### config.mk
export PLATFORM = asap7
export DESIGN_NAME = hilo_sequencer
export DESIGN_NICKNAME = d
export VERILOG_FILES = /design/src/rtl/hilo_sequencer_pkg.sv /design/src/rtl/hilo_sequencer.sv
export SDC_FILE = /design/constraint.sdc
export NUM_CORES = 1
export LEC_CHECK = 0
export BUFFER_PORTS_ARGS = -buffer_cell BUFx2_ASAP7_75t_R
export CORE_ASPECT_RATIO = 1.75
export CORE_MARGIN = 1
export CORE_UTILIZATION = 27
export CORNER = TC
export DETAILED_ROUTE_END_ITERATION = 16
export SLEW_MARGIN = 30
export SYNTH_ARGS = -nofsm -noshare
export SYNTH_HDL_FRONTEND = slang
export SYNTH_SLANG_ARGS = --single-unit
export TNS_END_PERCENT = 10
### constraint.sdc
# times in ps, capacitances in fF
create_clock -name clk -period 240 [get_ports clk]
set_input_delay 0 -clock clk [delete_from_list [all_inputs] [get_ports clk]]
set_output_delay 0 -clock clk [all_outputs]
set_load 2 [all_outputs]
### src/rtl/hilo_sequencer_pkg.sv
// Shared pipeline definitions for the multiply/divide HI/LO sequencer:
// FSM state encoding and default operation latencies.
package hilo_sequencer_pkg;

    typedef enum logic [1:0] {
        IDLE = 2'd0,
        BUSY = 2'd1,
        WB   = 2'd2
    } md_state_e;

    localparam int unsigned MULT_CYCLES_DEF = 4;
    localparam int unsigned DIV_CYCLES_DEF  = 32;

endpackage

### src/rtl/hilo_sequencer.sv
// Multiply/divide sequencer: starts the arithmetic unit, counts its latency,
// strobes the HI/LO write and stalls HI/LO-dependent instructions held in EX.
module hilo_sequencer
    import hilo_sequencer_pkg::*;
#(
    parameter int unsigned MULT_CYCLES = MULT_CYCLES_DEF,
    parameter int unsigned DIV_CYCLES  = DIV_CYCLES_DEF,
    parameter int unsigned CNT_W       = 6
) (
    input  logic clk,
    input  logic rst,
    input  logic ex_valid,
    input  logic ex_mult,
    input  logic ex_div,
    input  logic ex_signed,
    input  logic ex_mfhilo,
    output logic md_start,
    output logic md_op,
    output logic md_signed,
    output logic hilo_we,
    output logic busy,
    output logic pcen,
    output logic ifiden,
    output logic idexen,
    output logic exmembubble
);

    localparam logic [CNT_W-1:0] MULT_LOAD = CNT_W'(MULT_CYCLES - 1);
    localparam logic [CNT_W-1:0] DIV_LOAD  = CNT_W'(DIV_CYCLES - 1);
    localparam logic [CNT_W-1:0] CNT_ONE   = CNT_W'(1);

    md_state_e        state_q;
    logic [CNT_W-1:0] cnt_q;
    logic             hilo_we_q;
    logic             hazard;

    // A start seen while reset is held would not advance the FSM, so it is suppressed.
    assign md_start  = ~rst & ex_valid & (ex_mult | ex_div) & (state_q == IDLE);
    assign md_op     = ex_div;
    assign md_signed = ex_signed;

    assign hazard      = ex_valid & (ex_mfhilo | ex_mult | ex_div) & (state_q != IDLE);
    assign pcen        = ~hazard;
    assign ifiden      = ~hazard;
    assign idexen      = ~hazard;
    assign exmembubble = hazard;

    assign busy    = (state_q != IDLE);
    assign hilo_we = hilo_we_q;

    always_ff @(posedge clk) begin
        if (rst) begin
            state_q   <= IDLE;
            cnt_q     <= '0;
            hilo_we_q <= 1'b0;
        end else begin
            hilo_we_q <= 1'b0;
            case (state_q)
                IDLE: begin
                    if (md_start) begin
                        cnt_q   <= ex_div ? DIV_LOAD : MULT_LOAD;
                        state_q <= BUSY;
                    end
                end
                BUSY: begin
                    if (cnt_q == '0) begin
                        state_q   <= WB;
                        hilo_we_q <= 1'b1;
                    end else begin
                        cnt_q <= cnt_q - CNT_ONE;
                    end
                end
                WB: begin
                    state_q <= IDLE;
                end
                default: begin
                    state_q <= IDLE;
                end
            endcase
        end
    end

endmodule

; ---- Yosys cells after proc, flatten, opt, wreduce, memory -nomap -nowiden
; Index checks and enable logic that the tools add are counted.
[word_totals]
regBits = 9
output_inout_bits = 9
word_cells = 34
[classes]
n_addsub = 1
eq_ne = 4
muxes = 8
bitwise_logic = 11
n_reduce_logical = 7
[ops]
columns = operator, count
row1 = 2-to-1 mux 6 bit, 2
row2 = one-hot mux 6 bit (2 select lines), 1
row3 = logical NOT 6 bit, 1
row4 = != test 2 bit (second input constant), 3
row5 = subtractor 6 x 1 -> 6 bit (second input constant), 1
row6 = AND 1 bit, 5
row7 = 2-to-1 mux 5 bit, 1
row8 = 2-to-1 mux 2 bit, 2
row9 = one-hot mux 2 bit (2 select lines), 1
row10 = nonzero test 2 bit, 2
row11 = inverter 1 bit, 3
row12 = OR 1 bit, 3
row13 = AND reduction 3 bit, 1
row14 = == test 2 x 1 -> 1 bit (second input constant), 1
row15 = logical NOT 2 bit, 1
row16 = AND reduction 2 bit, 1
row17 = OR reduction 2 bit, 1
row18 = 2-to-1 mux 1 bit, 1

; ---- Logic depth before layout (Yosys ltp)
; Gate-level depths: netlist of run 1.
[logic_depth]
ltp_word = 6
mapped_depth = 6
ltp_nobuf = 5

; ---- Least setup slack after synthesis of run 1
; No wires, ideal clock.
[synth_timing]
path_kind = reg-to-reg
start = reg cnt_q[1]
end = reg cnt_q[2]
setup_ps = 20.4
arrival_time_ps = 199.5
required_ps = 219.6
slack_ps = 20.0
stages_incl_launch_ff = 5
n_path_buf = 0
period_less_slack_ps = 220.0
cell_sequence = DFFHQNx1 > AND4x1 > AO211x2 > AO32x1 > AO32x1
[synth_between]
elab_chain_len = 3
elab_cells_between_ends = 6
classes_between = add/sub (1) / eq/ne (1) / mux (2) / reduce/logical (2)
[synth_lines]
columns = item, line_no
row1 = "start, declared", hilo_sequencer.sv:33  ; logic [CNT_W-1:0] cnt_q;
row2 = "start signal, assigned", hilo_sequencer.sv:61  ; cnt_q <= ex_div ? DIV_LOAD : MULT_LOAD;
row3 = "start signal, assigned", hilo_sequencer.sv:70  ; cnt_q <= cnt_q - CNT_ONE;
row4 = subtractor 6 x 1 -> 6 bit or logical NOT 6 bit (tied branches), "hilo_sequencer.sv:70, hilo_sequencer.sv:66"
row5 = 2-to-1 mux 6 bit or != test 2 bit (tied branches), n/a
row6 = one-hot mux 6 bit (2 select lines) or AND reduction 3 bit (tied branches), n/a
; Parallel ways exist; a longest one is shown, timed or not. The select of a mux whose other input is x is not followed.
; A chain may end at the register's enable or synchronous reset.

; ---- Worst setup path in the final report of run 1
[layout_timing]
start = reg state_q[1]
end = out md_start
[layout_between]
elab_chain_len = 2
[layout_lines]
columns = item, line_no
row1 = "start, declared", hilo_sequencer.sv:32  ; md_state_e state_q;
row2 = "start signal, assigned", hilo_sequencer.sv:53  ; state_q <= IDLE;
row3 = "start signal, assigned", hilo_sequencer.sv:62  ; state_q <= BUSY;
row4 = "start signal, assigned", hilo_sequencer.sv:67  ; state_q <= WB;
row5 = logical NOT 2 bit, hilo_sequencer.sv:38  ; assign md_start = ~rst & ex_valid & (ex_mult | ex_div) & (state_q == IDLE);
row6 = AND 1 bit, hilo_sequencer.sv:38
row7 = "end, declared", hilo_sequencer.sv:17  ; output logic md_start,
; Every way passes these cells.

==> flow_summary.yaml, run 1 <==
die:
  fp.dieArea_sq_um: 55.38
  coreArea_sq_um: 28.05
  pin_count: 16
  rows: 26
  die_h_um: 9.123
  die_x_um: 6.070
  start_util_pct: 27.91
finish:
  final_nets: 89
  drive_gt1_share_pct: 43.21
  instances_no_fill: 133
  n_antenna_cell: 0
  fillCellCount: 152
  area_delta_synth_final_pct: 35.02
  final_util_pct: 37.68
critical_path:
  crit_slowest_cell: "DFFHQNx1"
  cp_max_fo: 7
  crit_family: "flip-flops"
  arrival_ps: 225
  crit_chain: "NAND2x2, OR4x2, INVx2, BUFx2"
  critPathLaunchType: "flop"
  worstPathRequired_ps: 240
  critPathBufInv: 2
  endpoint_kind: "primary output"
  max_stage_delay_ps: 75
  criticalPathCategory: "flop to primary output"
sta:
  fmax_ghz: 4.443
  rsz0062_at_grt: "no"
  fin_setup_tns_ps: 0
  holdWs_ps: 0.04188
  maxSlewViolCount: 0
  period_minus_slack_ps: 225.1
  fin_crit_sh_pct: 93.78
  worstMarginPinSlew_ps: 59.04
  skew_ps: 2.878
  setup-violations-final: 0
  slew_headroom_pct: 81.55
  final_hold_viol_count: 0
route:
  drtPass1Iterations: 3
  vias: 605
  drt_iter0_drc: 4
  wl_per_cell_um: 1.135
  ant_nets: 0
  drc: 0
  viasPerCell: 4.549
  wl_um: 151
synthesis:
  yosysTopAreaCellShare_pct: 33.52
  postSynthAreaPerCell_sq_um: 0.1223
  yosysTopAreaCell: "DFFHQNx1"
  ys_warn_count: 1
  netlist_area_sq_um: 7.829
  synth_area_leaders: "DFFHQNx1 34%, INVx1 6.1%, AO32x1 6.0%"
  yosysUniqueCellTypes: 24
  synth_cells: 64
  ys_ff_latch: 9
  ys_seq_area_share_pct: 33.52
  synth_fp_nets: 71
run_status:
  outcome: "complete, no violations"
clocking:
  cts.clk_slew.worst_paths_ps: 18
  cts_resized: 0
  cts_sinks: 9
  htreeDepth: 1
  cts_made_buffers: 3
  max-clock-path-buffers: 2
  cts_tree: "built"
  root_buffer: "BUFx2"
  insertion_delay_ps: 40
power_and_ir_drop:
  leakage_nw: 8.323
  combPwrFrac_pct: 27.7
  clkPwrFrac_pct: 28.2
  peakVddDrop_v: 0.001963
  internal_power_mw: 0.08132
  sequentialPowerShare_pct: 44.0
  p_sw_share_pct: 30.72
  power.density_mw_per_mm2: 11110
  switching_power_mw: 0.03606
hold_path:
  hold_path.class: "primary input to primary output"
placement:
  portBuffers: 13
  dp_cells: 127
  globalplace.congestion: 0.4821
  hpwlAfterDp_um: 126
global_route:
  grt_pass1_wl_um: 259
  track_usage_pct: 3.797
  grt_pass1_vias: 642
  grt_overflow: 0
  grt_max_degree: 9
run:
  drv_cap: 0
-- layer usage --
layer	vias to the layer above	GRT usage (%)	wire length [um]	part of all wire (%)
M7	-	0	0	0
M6	0	0.1282	0	0
M5	2	2.802	9	6.0
M4	11	1.664	11	7.3
M3	29	7.516	79	52
M2	307	6.486	51	34
M1	256	-	-	-
-- power groups by stage --
stage / clock [mW] / sequential, mW / combinational (mW)
after floorplan: 0 / 0.0543 / 0.0235
after global placement: 0 / 0.0534 / 0.0320
after detailed placement: 0 / 0.0534 / 0.0319
after CTS: 0.0338 / 0.0517 / 0.0326
after global routing: 0.0361 / 0.0518 / 0.0341
final: 0.0332 / 0.0517 / 0.0325
-- cell type report --
cell class	count	area, sq um	share of cell area, %
sequential	9	2.624	24.83
tap	52	1.516	14.34
inverter	12	0.5395	5.103
multi-input combinational	37	4.155	39.31
clock buffer	4	0.2916	2.759
timing repair buffer	19	1.443	13.66
-- cell usage after synthesis (all sizes together) --
| library cell | number |
|---|---|
| INV | 12 |
| DFFHQN | 9 |
| BUF | 6 |
| AND4 | 4 |
| AO32 | 4 |
| NAND2 | 4 |
| AND2 | 3 |
| NOR2 | 3 |
| OA211 | 3 |
| OR4 | 3 |
| AOI21 | 2 |
| OAI21 | 2 |
| OR3 | 2 |
| AND3 | 1 |
| AO211 | 1 |
| AO22 | 1 |
| NAND3 | 1 |
| OA31 | 1 |
| OR2 | 1 |
| OR5 | 1 |
-- what timing repair did --
action / in CTS / in global routing
endpoints found under the hold margin: 3 / 0
hold buffers: 2 / 0
setup buffers: 0 / 0
-- registers in the layout (all words and copies together), names as in the netlist --
name / count
cnt_q: 6
hilo_we: 1
state_q: 2
-- cell usage in the layout, fill, tap and decap left out --
cell type / n
AND2x2: 3
AND3x1: 1
AND4x1: 4
AO211x2: 1
AO22x1: 1
AO32x1: 4
AOI21x1: 2
BUFx2: 19
BUFx3: 4
DFFHQNx1: 9
INVx1: 11
INVx2: 1
NAND2x1: 3
NAND2x2: 1
NAND3x1: 1
NOR2x1: 3
OA211x2: 3
OA31x2: 1
OAI21x1: 2
OR2x2: 1
OR3x1: 2
OR4x1: 2
OR4x2: 1
OR5x1: 1
-- final timing paths --
check | from | endpoint | slack [ps] | depth (start not counted)
setup / recovery | state_q[1] | md_start | 15 | 4
hold / removal | ex_signed | md_signed | 0.04 | 0
setup reg to reg | state_q[1] | cnt_q[2] | 16 | 4
hold reg to reg | cnt_q[5] | cnt_q[5] | 63 | 2
-- cell families after synthesis --
group | count (synthesis) | synth area share, %
AOI/OAI and AO/OA | 14 | 23.84
buffers and inverters | 18 | 13.41
DFF | 9 | 33.52
and+or+nand+nor | 23 | 29.24
-- worst register-to-register path, stage delays in order, from the launching register on --
cell	delay (ps)
DFFHQNx1	73
INVx1	43
AO211x2	44
AO32x1	28
AO32x1	26
-- stage by stage --
step	total power, mW	area [sq um]	setup slack [ps]
detailed placement	0.08531	10.13	11.86
global placement	0.08539	10.13	13.77
floorplan	0.07774	7.829	20.03
finish	0.1174	10.57	14.94
global route	0.1220	10.57	7.137
CTS	0.1181	10.57	13.83
Note: power is estimated with default switching activity, not from simulation.
==> inputs of run 2 (changes only) <==
--- a/config.mk
+++ b/config.mk
@@ -10,6 +10,7 @@
 export CORE_MARGIN = 1
 export CORE_UTILIZATION = 27
 export CORNER = TC
+export CTS_BUF_LIST = BUFx16f_ASAP7_75t_R
 export DETAILED_ROUTE_END_ITERATION = 16
 export SLEW_MARGIN = 30
 export SYNTH_ARGS = -nofsm -noshare
==> constraint.sdc (replaced) <==
# times in ps, capacitances in fF
create_clock -name clk -period 230 [get_ports clk]
set_input_delay 0 -clock clk [delete_from_list [all_inputs] [get_ports clk]]
set_output_delay 0 -clock clk [all_outputs]
set_load 2 [all_outputs]
==> run 2 against run 1 <==
Compared with the run above:
- critical endpoint is now cnt_q[0]
- final area increased by 7.7%
- clock-buffer cell count is 1 lower
- the flow now finishes with violations (hold timing)
- wire length up 8.6%
- sequential share of layout area down 1.8 points
- non-clock buffer count grew 1
- global-route usage rose by 0.39 points
- flip-flop and latch count did not move
- utilization is 2.9 points higher
- hold slack about the same
- final cell count rose by 0.75%
- via count increased by 1.3%
==> flow_summary.yaml, run 2 (synthesis results as in run 1) <==
critical_path:
  r2r_setup_slack_ps: 9
  r2r-start: "state_q[1]"
  criticalPathCategory: "flop to flop"
  arrival_ps: 242
  endpoint_kind: "flop"
  reg2regPathDepth: 4
  critPathLaunchType: "flop"
  cp_max_fo: 7
  worstPathRequired_ps: 251
  r2r_end: "cnt_q[0]"
placement:
  placed_area_sq_um: 10.31
  portBuffers: 13
  hpwlAfterDp_um: 134.3
  globalplace.congestion: 0.4879
finish:
  final_cell_mix: "14 x BUFx2, 12 x INVx1, 9 x DFFHQNx1"
  final_cell_area_sq_um: 11.39
  fillCellCount: 155
  largest_register_ffs: 6
  drive_gt1_share_pct: 42.68
  final_nets: 90
  layout_commonest_cell: "BUFx2"
  n_antenna_cell: 0
  top_register: "cnt_q"
  area_delta_synth_final_pct: 45.45
sta:
  worstMarginPinSlew_ps: 59.12
  maxSlewViolCount: 0
  rsz0062_at_grt: "no"
  setup-violations-final: 0
  fmax_ghz: 4.526
  skew_ps: 0.9556
  slew_headroom_pct: 81.52
  fin_crit_sh_pct: 96.06
  final_hold_viol_count: 1
  holdWs_ps: -0.005274
  fin_setup_tns_ps: 0
  period_minus_slack_ps: 220.9
route:
  drtPass1Iterations: 1
  wl_per_cell_um: 1.224
  vias: 613
  m3_length_um: 88
  wl_um: 164
  ant_nets: 0
  dr_wl_m4_um: 15
  wl_m2_um: 50
  drc: 0
  drt_iter0_drc: 0
  viasPerCell: 4.575
clocking:
  insertion_delay_ps: 35
  htreeDepth: 1
  cts_sinks: 9
  cts.clk_slew.worst_paths_ps: 8
  root_buffer: "BUFx16f"
  cts_made_buffers: 3
  cts_tree: "built"
  max-clock-path-buffers: 2
global_route:
  grt_pass1_wl_um: 281
  grt_pass1_vias: 636
  grt_overflow: 0
  grt_max_degree: 9
  track_usage_pct: 4.190
power_and_ir_drop:
  power.density_mw_per_mm2: 18210
  peakVddDrop_v: 0.006124
  leakage_nw: 9.837
run_status:
  violations: "hold timing"
  outcome: "finished, violations left"
hold_path:
  holdPathEnd: "cnt_q[4]"
  hold_path.class: "primary input to flop"
  worstHoldStart: "rst"
  min_path_cells: 3
die:
  fp.dieArea_sq_um: 55.38
  die_h_um: 9.123
  die_x_um: 6.070
  coreArea_sq_um: 28.05
  start_util_pct: 27.91
  rows: 26
  pin_count: 16
run:
  drv_cap: 0
## run 2: cell count changes in the layout (fill, tap and decap cells not counted)
cell	delta
INVx1	+1
BUFx2	-5
BUFx16f	+3
BUFx3	+2
## run 2: repair_timing
item / 4_1_cts / 5_1_grt
resized for setup: 0 / 0
endpoints found under the setup margin: 0 / 0
hold buffers: 1 / 0
setup buffers: 0 / 0
hold endpoints to repair: 1 / 0
## run 2: metrics by stage
stage	cells	setup slack (ps)	total power, mW	util (%)
2_1_floorplan	64	10.03	0.08112	-
3_3_place_gp	129	7.951	0.09154	36.75
3_5_place_dp	129	6.991	0.09159	36.75
4_1_cts	134	11.03	0.2073	40.59
5_1_grt	134	4.818	0.2117	40.59
6_report	134	9.053	0.2073	40.59
## run 2: power breakdown
group	internal, mW	switching [mW]	leakage, nW	total (mW)
logic	0.0175	0.0188	6.28	0.0363
registers	0.0522	0.00266	2.00	0.0549
clock network	0.0907	0.0255	1.56	0.116
## run 2: cell type report
class | count | area, sq um | area share, %
clock buffer | 3 | 0.9623 | 8.451
clock inverter | 1 | 0.04374 | 0.3841
inverter | 12 | 0.5395 | 4.738
multi-input combinational | 37 | 4.155 | 36.49
sequential | 9 | 2.624 | 23.05
tap | 52 | 1.516 | 13.32
timing repair buffer | 20 | 1.545 | 13.57
## run 2: how the worst max path moves through the flow
stage / depth (start not counted) / slack [ps] / end / start
after floorplan: 4 / 10 / cnt_q[2] / cnt_q[1]
after global placement: 4 / 8 / cnt_q[0] / state_q[1]
after detailed placement: 4 / 7 / cnt_q[0] / state_q[1]
after CTS: 4 / 11 / cnt_q[0] / state_q[1]
after global routing: 4 / 5 / cnt_q[0] / state_q[1]
final: 4 / 9 / cnt_q[0] / state_q[1]
## run 2: worst max-delay path, cell delays in order (launching register included)
cell      delay [ps]
DFFHQNx1          72
NAND2x2           15
OR4x2             59
NAND2x1           28
OA211x2           32
## run 2: layer usage
| layer | up-vias | global-route usage, % |
|---|---|---|
| M5 | 2 | 3.097 |
| M7 | - | 0 |
| M1 | 258 | - |
| M2 | 318 | 6.263 |
| M3 | 25 | 8.769 |
| M6 | 0 | 0.1282 |
| M4 | 10 | 2.139 |
==> inputs of run 3 (changes only) <==
--- a/config.mk
+++ b/config.mk
@@ -12,6 +12,7 @@
 export CORNER = TC
 export CTS_BUF_LIST = BUFx16f_ASAP7_75t_R
 export DETAILED_ROUTE_END_ITERATION = 16
+export PLACE_DENSITY = 0.5
 export SLEW_MARGIN = 30
 export SYNTH_ARGS = -nofsm -noshare
 export SYNTH_HDL_FRONTEND = slang
==> run 3 against run 2 <==
Compared with the run above:
- the run still ends with hold timing unresolved
- fmax up 2.2%
- combinational power about the same
- clock power about the same
- final cell count up 1.5%
- via count up 6.7%
==> flow_summary.yaml, run 3 (synthesis results as in run 1) <==
global_route:
  grt_pass1_vias: 648
  grt_max_degree: 9
  grt_overflow: 0
  track_usage_pct: 4.071
  grt_pass1_wl_um: 269
finish:
  final_nets: 92
  seqCellArea_sq_um: 2.624
  largest_register_ffs: 6
  layout_commonest_cell: "BUFx2"
  n_antenna_cell: 0
  final_util_pct: 41.22
  final_cell_mix: "14 x BUFx2, 12 x INVx1, 9 x DFFHQNx1"
  multi_input_area_sq_um: 4.155
  final_cell_area_sq_um: 11.56
  fillCellCount: 147
  drive_gt1_share_pct: 44.05
  top_register: "cnt_q"
  area_delta_synth_final_pct: 47.68
sta:
  fmax_ghz: 4.624
  setup-violations-final: 0
  rsz0062_at_grt: "no"
  worstMarginPinSlew_ps: 53.89
  holdWs_ps: -0.02436
  period_minus_slack_ps: 216.3
  maxSlewViolCount: 0
  fin_setup_tns_ps: 0
  fin_crit_sh_pct: 94.02
  final_hold_viol_count: 1
  slew_headroom_pct: 83.16
  skew_ps: 1.030
critical_path:
  endpoint_kind: "flop"
  worstPathRequired_ps: 251
  criticalPathCategory: "flop to flop"
  cp_max_fo: 6
  critPathLaunchType: "flop"
  arrival_ps: 237
route:
  wl_per_cell_um: 1.279
  drt_iter0_drc: 6
  wl_um: 174
  drtPass1Iterations: 2
  vias: 654
  drc: 0
  viasPerCell: 4.809
  ant_nets: 0
clocking:
  cts_made_buffers: 3
  root_buffer: "BUFx16f"
  htreeDepth: 1
  cts_sinks: 9
  cts.clk_slew.worst_paths_ps: 8
  insertion_delay_ps: 35
  cts_resized: 0
  cts_tree: "built"
  max-clock-path-buffers: 2
die:
  coreArea_sq_um: 28.05
  fp.dieArea_sq_um: 55.38
  die_x_um: 6.070
  start_util_pct: 27.91
  rows: 26
  pin_count: 16
  die_h_um: 9.123
placement:
  placed_area_sq_um: 10.48
  hpwlAfterDp_um: 137
  globalplace.congestion: 0.4920
  portBuffers: 13
power_and_ir_drop:
  fin_total_pwr_mw: 0.2080
  power.density_mw_per_mm2: 17990
  peakVddDrop_v: 0.005139
  leakage_nw: 10.23
run_status:
  violations: "hold timing"
  outcome: "finished, violations left"
run:
  drv_cap: 0
hold_path:
  hold_path.class: "primary input to flop"
## run 3: changes by cell type in the layout (fill, tap and decap cells not counted), sizes merged
cell  before  now
BUF       23   25
## run 3: path summary, 6_finish.rpt
check             startpoint  endpoint  slack, ps  depth (start not counted)
setup / recovery  state_q[1]  cnt_q[3]         14                          4
hold / removal           rst  cnt_q[4]      -0.02                          3
hold reg to reg     cnt_q[5]  cnt_q[5]         63                          2
setup reg to reg  state_q[1]  cnt_q[3]         14                          4
## run 3: critical path, stage by stage, from the launching register on
cell and delay (ps):
DFFHQNx1 64, INVx1 37, AO211x2 44, AO32x1 30
AO32x1 26
## run 3: metrics by stage
step / worst slack, ps / cells
6_report: 13.74 / 136
5_1_grt: 7.076 / 136
4_1_cts: 13.47 / 136
3_5_place_dp: 11.41 / 131
3_3_place_gp: 9.215 / 131
2_1_floorplan: 10.03 / 64
## run 3: where the power goes
group / internal (mW) / switching (mW)
Combinational: 0.0178 / 0.0187
Clock: 0.0907 / 0.0256
Sequential: 0.0522 / 0.00296
Total: 0.161 / 0.0473
## run 3: layout make-up
class,instances,share of cell area (%)
Clock buffer,3,8.323
Multi-Input combinational cell,37,35.94
Sequential cell,9,22.70
Clock inverter,1,0.3783
Tap cell,52,13.11
Timing Repair Buffer,22,14.88
Inverter,12,4.666
## run 3: what timing repair did
action	4_1_cts	5_1_grt
hold endpoints to repair	1	0
hold buffers	1	0
setup endpoints to repair	0	0
setup buffers	0	0
## run 3: per-layer routing
layer	global-route usage (%)	vias to the layer above	part of all wire (%)	wire, um
M1	-	262	-	-
M2	6.192	347	32	56
M3	8.551	27	53	93
M4	1.743	18	4.0	7
M5	3.245	0	9.2	16
M6	0	0	0	0
M7	0	-	0	0
